## src/rtl/split_2_sampler_ctrl.sv

```systemverilog
// LFSR-driven candidate sequencer for the split_2 checker.
// Collects satisfying assignments and streams them over valid/ready.
module split_2_sampler_ctrl #(
    parameter int TRY_W = 16,
    parameter int SOL_W = 8
) (
    input  logic             clk,
    input  logic             rst,
    input  logic             start,
    input  logic [38:0]      seed,
    input  logic [TRY_W-1:0] max_tries,
    input  logic [SOL_W-1:0] num_solutions,
    output logic [14:0]      var_7,
    output logic [14:0]      var_17,
    output logic [8:0]       var_24,
    input  logic             chk_x,
    output logic             sol_valid,
    input  logic             sol_ready,
    output logic [14:0]      sol_var_7,
    output logic [14:0]      sol_var_17,
    output logic [8:0]       sol_var_24,
    output logic             busy,
    output logic             done,
    output logic             found_all,
    output logic [TRY_W-1:0] tries_used
);

    typedef enum logic [1:0] {
        IDLE,
        SEARCH,
        EMIT,
        DONE
    } state_t;

    state_t           state;
    logic [38:0]      lfsr;
    logic [38:0]      lfsr_step;
    logic [TRY_W-1:0] max_q;
    logic [SOL_W-1:0] nsol_q;
    logic [SOL_W-1:0] sol_cnt;
    logic [TRY_W-1:0] tries_sat;
    logic [SOL_W-1:0] cnt_sat;
    logic [TRY_W:0]   tries_inc;
    logic             tries_last;

    assign lfsr_step  = {lfsr[37:0], lfsr[38] ^ lfsr[34]};
    assign tries_inc  = {1'b0, tries_used} + 1'b1;
    assign tries_last = (tries_inc == {1'b0, max_q});
    assign tries_sat  = (&tries_used) ? tries_used : tries_inc[TRY_W-1:0];
    assign cnt_sat    = (&sol_cnt) ? sol_cnt : sol_cnt + 1'b1;

    assign busy = (state != IDLE);

    // Candidates are gated to zero while idle so reset leaves all outputs low.
    assign var_7  = busy ? lfsr[14:0]  : '0;
    assign var_17 = busy ? lfsr[29:15] : '0;
    assign var_24 = busy ? lfsr[38:30] : '0;

    always_ff @(posedge clk or posedge rst) begin
        if (rst) begin
            state      <= IDLE;
            lfsr       <= 39'h1;
            max_q      <= '0;
            nsol_q     <= '0;
            sol_cnt    <= '0;
            tries_used <= '0;
            sol_valid  <= 1'b0;
            sol_var_7  <= '0;
            sol_var_17 <= '0;
            sol_var_24 <= '0;
            done       <= 1'b0;
            found_all  <= 1'b0;
        end else begin
            done <= 1'b0;
            unique case (state)
                IDLE: begin
                    if (start) begin
                        max_q      <= max_tries;
                        nsol_q     <= num_solutions;
                        tries_used <= '0;
                        sol_cnt    <= '0;
                        found_all  <= 1'b0;
                        lfsr       <= (seed == '0) ? 39'h1 : seed;
                        if (num_solutions == '0) begin
                            state     <= DONE;
                            done      <= 1'b1;
                            found_all <= 1'b1;
                        end else if (max_tries == '0) begin
                            state <= DONE;
                            done  <= 1'b1;
                        end else begin
                            state <= SEARCH;
                        end
                    end
                end
                SEARCH: begin
                    tries_used <= tries_sat;
                    if (chk_x) begin
                        sol_var_7  <= lfsr[14:0];
                        sol_var_17 <= lfsr[29:15];
                        sol_var_24 <= lfsr[38:30];
                        sol_valid  <= 1'b1;
                        state      <= EMIT;
                    end else if (tries_last) begin
                        state <= DONE;
                        done  <= 1'b1;
                    end else begin
                        lfsr <= lfsr_step;
                    end
                end
                EMIT: begin
                    if (sol_ready) begin
                        sol_valid <= 1'b0;
                        sol_cnt   <= cnt_sat;
                        if (cnt_sat == nsol_q) begin
                            state     <= DONE;
                            done      <= 1'b1;
                            found_all <= 1'b1;
                        end else if (tries_used == max_q) begin
                            state <= DONE;
                            done  <= 1'b1;
                        end else begin
                            lfsr  <= lfsr_step;
                            state <= SEARCH;
                        end
                    end
                end
                DONE: begin
                    state <= IDLE;
                end
                default: state <= IDLE;
            endcase
        end
    end

endmodule
```

## config.mk

```make
export PLATFORM = ihp-sg13g2
export DESIGN_NAME = split_2_sampler_ctrl
export DESIGN_NICKNAME = d
export VERILOG_FILES = /design/src/rtl/split_2_sampler_ctrl.sv
export SDC_FILE = /design/constraint.sdc
export NUM_CORES = 1
export LEC_CHECK = 0
export CORE_MARGIN = 20
export CORE_UTILIZATION = 40
export DETAILED_ROUTE_END_ITERATION = 7
export DONT_BUFFER_PORTS = 1
export PLACE_DENSITY = 0.53
export SYNTH_ARGS = -nofsm -noshare
export SYNTH_HDL_FRONTEND = slang
export SYNTH_SLANG_ARGS = --single-unit
```

## constraint.sdc

```tcl
create_clock -name clk -period 4.5 [get_ports clk]
set_input_delay 0.45 -clock clk [delete_from_list [all_inputs] [get_ports clk]]
set_output_delay 0.45 -clock clk [all_outputs]
set_load 0.05 [all_outputs]
```

Yosys cells after proc, flatten, opt, wreduce, memory -nomap -nowiden
Index checks and enable logic that the tools add are counted.

Add/sub/neg operators: 2. Multiply operators: 0. Divide/modulo/power cells: 0. Order comparisons: 0. Equality and inequality tests: 16. Shifts and indexed selects: 0. Multiplexer cells: 44. Bitwise operators: 1. Reduce and logical (&&, ||, !) cells: 19.

Operators with widths (count): 39-bit two-way mux (7); 39-bit one-hot mux with 3 select lines (1); 39-bit zero test (1); 16-bit two-way mux (2); 16-bit one-hot mux with 2 select lines (1); 15-bit two-way mux (2); 8-bit two-way mux (3); 2-bit != test (second input constant) (9); 16-bit by 1-bit adder with 17-bit output (second input constant) (1); 17-bit by 16-bit == test with 1-bit output (1); 16-bit == test (1); 16-bit zero test (1); 2-bit two-way mux (8); 8-bit one-hot mux with 2 select lines (1); 16-bit AND reduction (1); 1-bit two-way mux (14); 3-bit AND reduction (4); 9-bit two-way mux (1); 8-bit by 1-bit adder with 8-bit output (second input constant) (1); 8-bit == test (1); 8-bit zero test (1); 2-bit one-hot mux with 4 select lines (1); 8-bit AND reduction (1); 2-bit nonzero test (4); other kinds (11) (14).

Register bits: 131. Latch bits: 0. Memory bits (writable): 0. Memory bits (read-only): 0. Output and inout port bits: 98. Logic and storage cells: 94. Memories kept: 0.

Logic depth before layout (Yosys ltp)
Gate-level depths: netlist of the first run.

Depth after elaboration: 6. Depth in mapped cells: 13. Mapped depth without buffers: 7.

Worst setup path after synthesis of the first run
OpenSTA, ideal clock, no wires.

Path type: register -> register. Start point: register tries_used[2]. End point: register lfsr[0]. Setup time: 0.132 ns. Arrival: 1.822 ns. Slack: 2.546 ns. Cell stages (with the launch flop): 13. Buffers on the path: 5. Cells stage by stage: dfrbpq_1 > buf_4 > nand4_1 > nor4_2 > xor2_1 > or4_1 > a221oi_1 > buf_4 > a21o_2 > buf_8 > buf_8 > buf_8 > a221oi_1.

Cells in the longest elaborated chain, start to end: 4.

RTL lines: from (decl) (line 25) `output logic [TRY_W-1:0] tries_used`; from (signal assigned) (line 97) `tries_used <= tries_sat;`; 16-bit by 1-bit adder with 17-bit output (line 47) `assign tries_inc = {1'b0, tries_used} + 1'b1;`; 17-bit by 16-bit == test with 1-bit output (line 48) `assign tries_last = (tries_inc == {1'b0, max_q});`; 2-bit != test (no line); 7-bit AND reduction (no line) (*); to (signal assigned) (line 83) `lfsr <= (seed == '0) ? 39'h1 : seed;`; to (signal assigned) (line 108) `lfsr <= lfsr_step;`; to (signal assigned) (line 123) `lfsr <= lfsr_step;`; to (decl) (line 36) `logic [38:0] lfsr;`.

Mark *: on every way between the ends. The rest lies on a longest branch, timed or not. A chain may end at the register's enable or synchronous reset.

Final worst setup path of the first run
Start point: register tries_used[1]. End point: register lfsr[21].

Same word-level chain as after synthesis.

==> impl_metrics.py, run 1 <==
metrics = {
    "power": {
        "peakVddDrop_mv": 4.999,
        "p_leak_nw": 1304,
        "pwr_density_cell_mw_per_mm2": 404.8,
    },
    "sta": {
        "setup_slack_ps": 1838,
        "rsz0062_at_grt": "no",
        "tns_ps": 0,
        "clock_skew_ps": 24.87,
        "worst_pin_slew_ps": 563.1,
        "max_freq_mhz": 375.7,
        "min_period_over_period": 0.5915,
        "slew_violations": 0,
        "setup_viol": 0,
        "drv_fanout": 1,
        "slew_headroom": 0.7754,
        "hold_viol": 0,
        "finalCriticalPeriod_ps": 2662,
    },
    "worst_setup_path": {
        "critPathKind": "reg2reg",
        "endpoint_kind": "flip-flop",
        "critPathSlowestCell": "dfrbpq_1",
        "r2r_setup_slack_ps": 1840,
        "crit_path_frequent_cell": "buf_1",
        "crit_path_max_fanout": 8,
        "crit_cells": 10,
        "crit_family": "simple AND/OR/NAND/NOR gates",
        "crit_path_cell_trace": "nand4_1, or2_1, xnor2_1, or4_1, nor4_2, buf_1, buf_1, buf_1, a21oi_1, a221oi_1",
        "worst-r2r-cell-count": 10,
        "cp_num_buf_inv": 3,
        "crit_required_ps": 4730,
        "crit_path_start_kind": "flip-flop",
        "arrival_ps": 2890,
        "slowest_delay_ps": 410,
    },
    "grt": {
        "grt_use_total": 0.08657,
        "grt_pass1_wl_um": 51430,
        "grt_pass1_vias": 6863,
        "grt_max_degree": 17,
        "overflow": 0,
        "antenna_found_initial": 0,
    },
    "cells_and_area": {
        "drive_above_1_share": 0.05487,
        "antenna_cells": 0,
        "stdcell_count": 966,
        "nNetsFinal": 1033,
        "final.fill_count": 2085,
        "syn_to_final_growth_pct": 9.316,
    },
    "placement": {
        "dp.cells": 914,
        "place_congestion": 0.5207,
        "dpl.hpwl_um": 27370,
        "dpl_worst_slack_ps": 1861,
        "io_buffers": 0,
    },
    "synth": {
        "synth_warnings": 1,
        "yosysTopAreaCell": "dfrbpq_1",
        "synth_fp_nets": 977,
        "synth_area_leaders": "dfrbpq_1, a21oi_1, mux2_1",
        "syn_avg_cell_area_sq_um": 15.85,
        "synth_xor_area_frac": 0.02619,
        "synthMuxAreaShare": 0.07680,
        "yosysUniqueCellTypes": 31,
        "syn_area_sq_mm": 0.01441,
        "synth-simple-area-share": 0.2150,
        "ys_ff_latch": 131,
        "synth_compound_area_frac": 0.1653,
        "ys_seq_area_frac": 0.4453,
        "synth_top_area_share": 0.4453,
        "synth_cells": 909,
        "synth_comb_area_leader": "simple AND/OR/NAND/NOR gates",
    },
    "clock_network": {
        "postCtsSetupBuffers": 0,
        "cts_buffers": 49,
        "numClockSinks": 131,
        "cts_tree": "built",
        "htreeDepth": 5,
        "insertion_delay_ps": 380,
        "cts_hold_buf": 0,
        "cts.path.max_buffers": 3,
        "clk_pin_slew_worst_paths_ps": 20,
        "postCtsResizedCells": 0,
        "clockRootBuffer": "buf_8",
    },
    "flow_run": {
        "max_cap_violations": 0,
    },
    "routing": {
        "drc_errors": 0,
        "first_pass_iters": 5,
        "vias": 6766,
        "antenna_left": 0,
        "initialDrtViolationCount": 307,
        "viasPerCell": 7.004,
        "wire_per_inst_um": 35.80,
        "drt_wl_total_um": 34590,
    },
    "floorplan": {
        "initial_utilization": 0.4104,
        "coreArea_sq_mm": 0.03512,
        "taps": 0,
        "die_h_um": 229.8,
        "die-area_sq_mm": 0.05281,
        "ios": 166,
        "die_x_um": 229.8,
        "fp-row-count": 49,
    },
    "hold_path": {
        "worstHoldPathCells": 1,
        "hp-class": "in2reg",
    },
    "status": {
        "violations": "max-fanout violations",
        "status": "finished, violations left",
    },
}
-- cell type report --
class                      instances  area [sq um]  share of cell area
multi-input combinational        661          6965              0.4421
sequential                       131          6418              0.4073
clock buffer                      49          1504             0.09547
timing repair buffer             103         747.5             0.04745
inverter                          19         103.4            0.006565
clock inverter                     3         16.33            0.001037
-- registers in the layout, indices dropped and copies added (netlist names) --
register / count
tries_used: 16
sol_var_17: 15
state: 2
max_q: 16
done: 1
sol_valid: 1
sol_var_7: 15
sol_cnt: 8
found_all: 1
nsol_q: 8
lfsr: 39
sol_var_24: 9
-- cells in the final DEF (no fill, tap or decap), types with 8 or more instances in the layout --
cell,n
nand2_1,71
buf_16,16
nand3_1,12
nor2_1,33
nor2b_1,47
a21oi_1,136
xnor2_1,8
dfrbpq_1,131
inv_1,22
mux2_1,61
nand4_1,17
buf_1,103
and2_1,89
xor2_1,18
nor3_1,21
o21ai_1,40
buf_8,33
nor4_1,21
a221oi_1,49
-- Yosys cell counts --
library cell	instances
buf_8	7
and3_1	6
xor2_1	18
xnor2_1	8
buf_1	63
nand3b_1	4
a21o_1	3
and4_1	4
a221oi_1	49
nand3_1	12
nor3_1	21
nand4_1	17
nor3_2	1
a21o_2	1
or4_1	3
a22oi_1	2
dfrbpq_1	131
nor4_2	2
buf_2	19
or2_1	6
nor2_1	33
nand2_1	71
inv_1	19
nand2b_1	6
a21oi_1	136
buf_4	9
nor4_1	21
o21ai_1	40
nor2b_1	47
and2_1	89
mux2_1	61
-- per-stage QoR --
step	hold WS, ps	power (mW)	utilization	instance area [sq um]
after CTS	161.4	6.415	0.4486	15750
after global routing	145.1	6.710	0.4486	15750
final	178.0	6.377	0.4486	15750
after detailed placement	305.9	4.907	0.4053	14230
after global placement	312.7	4.865	0.4053	14230
after floorplan	284.4	4.480	-	14410
-- cell families (layout without fill, tap and decap cells) --
group	count (synthesis)	count (layout)
AND/OR/NAND/NOR	343	343
AO/OA/AOI/OAI	231	231
flip-flops	131	131
buffers and inverters	117	174
multiplexers	61	61
XOR/XNOR	26	26
-- metal layers --
| layer | GRT usage | share of wire | routed length, um |
|---|---|---|---|
| Metal4 | 0 | 0.020 | 704 |
| Metal2 | 0.2022 | 0.50 | 17210 |
| Metal5 | 0 | 0.00043 | 15 |
| Metal3 | 0.1491 | 0.48 | 16650 |
-- where the power goes --
part           total, mW  switching [mW]  internal [mW]
logic               1.98            1.24          0.736
registers           2.91           0.634           2.28
clock network       1.49           0.434           1.05
-- path summary, 6_finish.rpt --
path,start,end
hold / removal,start,sol_cnt[1]
setup reg to reg,tries_used[1],lfsr[21]
min in group asynchronous,rst,sol_var_17[6]
setup / recovery,tries_used[1],lfsr[21]
hold reg to reg,lfsr[0],sol_var_7[0]
max in group asynchronous,rst,sol_var_7[3]
Note: power is estimated with default switching activity, not from simulation.
==> run 2, diff against run 1 <==
PLACE_DENSITY = 0.55   (was 0.53)
clock period = 2.4 ns   (was 4.5 ns; I/O delays follow)
==> impl_metrics.py, run 2 (synthesized netlist as in run 1, its figures left out) <==
metrics = {
    "hold_path": {
        "holdPathEnd": "state[1]",
        "hold_start": "start",
        "worstHoldPathCells": 2,
        "hp-class": "in2reg",
    },
    "worst_setup_path": {
        "crit_family": "simple AND/OR/NAND/NOR gates",
        "critPathKind": "reg2reg",
        "worst-r2r-cell-count": 9,
        "crit_path_start_kind": "flip-flop",
        "r2r_end": "lfsr[30]",
        "crit_path_max_fanout": 8,
        "slowest_delay_ps": 300,
        "endpoint_kind": "flip-flop",
        "crit_required_ps": 2630,
        "r2r_start": "sol_cnt[1]",
        "cp_num_buf_inv": 2,
        "arrival_ps": 2430,
        "critPathSlowestCell": "nand3_1",
        "r2r_setup_slack_ps": 200,
        "crit_path_cell_trace": "nand3_1, nor3_1, o21ai_1, a221oi_1, and4_1, nor2_1, buf_1, buf_1, a221oi_1",
    },
    "clock_network": {
        "cts.path.max_buffers": 3,
        "insertion_delay_ps": 370,
        "cts_buffers": 49,
        "postCtsSetupBuffers": 0,
        "cts_hold_buf": 25,
        "clk_pin_slew_worst_paths_ps": 20,
        "htreeDepth": 5,
        "numClockSinks": 131,
        "postCtsResizedCells": 0,
        "cts_tree": "built",
        "clockRootBuffer": "buf_8",
    },
    "floorplan": {
        "die_x_um": 229.8,
        "die_h_um": 229.8,
        "initial_utilization": 0.4104,
        "ios": 166,
        "coreArea_sq_mm": 0.03512,
        "die-area_sq_mm": 0.05281,
        "taps": 0,
        "fp-row-count": 49,
    },
    "placement": {
        "dpl-instance-area_sq_mm": 0.01460,
        "dpl.hpwl_um": 27210,
        "dp.cells": 953,
        "io_buffers": 0,
        "place_congestion": 0.5163,
    },
    "cells_and_area": {
        "final_common_cell": "a21oi_1",
        "drive_above_1_share": 0.06796,
        "antenna_cells": 0,
        "largest_reg_flops": 39,
        "nNetsFinal": 1097,
        "syn_to_final_growth_pct": 14.70,
        "most-common-layout-cells": "a21oi_1, dfrbpq_1, buf_1",
        "top_register": "lfsr",
        "stdcell_count": 1030,
        "stdcell_area_sq_mm": 0.01653,
        "reg_top3": "lfsr: 39 flops, max_q: 16 flops, tries_used: 16 flops",
    },
    "power": {
        "p_leak_nw": 1261,
        "pwr_density_cell_mw_per_mm2": 730.1,
        "peakVddDrop_mv": 10.67,
    },
    "sta": {
        "slew_violations": 0,
        "setup_viol": 0,
        "slew_headroom": 0.7321,
        "tns_ps": 0,
        "min_period_over_period": 0.9186,
        "hold_viol": 0,
        "finalCriticalPeriod_ps": 2205,
        "drv_fanout": 1,
        "fin_hold_ws_ps": 22.14,
        "worst_pin_slew_ps": 671.7,
        "rsz0062_at_grt": "no",
        "max_freq_mhz": 453.6,
        "clock_skew_ps": 7.007,
    },
    "routing": {
        "wire_per_inst_um": 33.62,
        "drt_wl_total_um": 34630,
        "viasPerCell": 6.647,
        "route.metal4.wl_um": 734,
        "initialDrtViolationCount": 400,
        "drc_errors": 0,
        "wl_metal2_um": 17460,
        "antenna_left": 0,
        "vias": 6846,
        "dr_wl_metal3_um": 16430,
        "first_pass_iters": 4,
    },
    "status": {
        "violations": "max-fanout violations",
        "status": "finished, violations left",
    },
    "flow_run": {
        "max_cap_violations": 0,
    },
    "grt": {
        "antenna_found_initial": 0,
        "grt_pass1_wl_um": 51900,
        "grt_max_degree": 17,
        "grt_pass1_vias": 7052,
        "grt_use_total": 0.08723,
        "overflow": 0,
    },
}
-- run 2: how the worst max path moves through the flow --
stage	from	endpoint	cells past startpoint	slack [ps]
CTS	sol_cnt[1]	lfsr[30]	9	200
finish	sol_cnt[1]	lfsr[30]	9	200
global placement	sol_cnt[1]	lfsr[30]	9	220
global route	sol_cnt[1]	lfsr[33]	9	20
detailed placement	sol_cnt[1]	lfsr[30]	9	220
floorplan	tries_used[2]	lfsr[0]	12	450
-- run 2: per-layer routing --
layer / global-route usage / share of wire / vias up
Metal1: - / - / 3548
Metal5: 0 / 0 / -
Metal4: 0 / 0.021 / 0
Metal3: 0.1499 / 0.47 / 125
Metal2: 0.2043 / 0.50 / 3173
-- run 2: area by class of cell --
class	instances	area, sq um
multi-input combinational	661	6965
timing repair buffer	167	1522
clock inverter	3	16.33
clock buffer	49	1504
fill	2090	18590
inverter	19	105.2
sequential	131	6418
-- run 2: worst reg2reg max path: stages (launching register included) --
cell      delay (ps)
dfrbpq_1         270
nand3_1          310
nor3_1           260
o21ai_1          120
a221oi_1         190
and4_1           270
nor2_1           160
buf_1            190
buf_1            150
a221oi_1         150
-- run 2: power by group --
group	switching, mW	total, mW	internal, mW
registers	1.13	5.40	4.27
clock network	0.811	2.79	1.98
logic	2.36	3.88	1.53
-- run 2: stage by stage --
step                power (mW)  utilization  worst slack (ps)
CTS                      12.16       0.4707             201.2
finish                   12.07       0.4707             195.4
detailed placement       9.317       0.4158             218.7
global placement         9.284       0.4158             220.2
global route             12.75       0.4707             15.89
floorplan                8.384            -             445.8
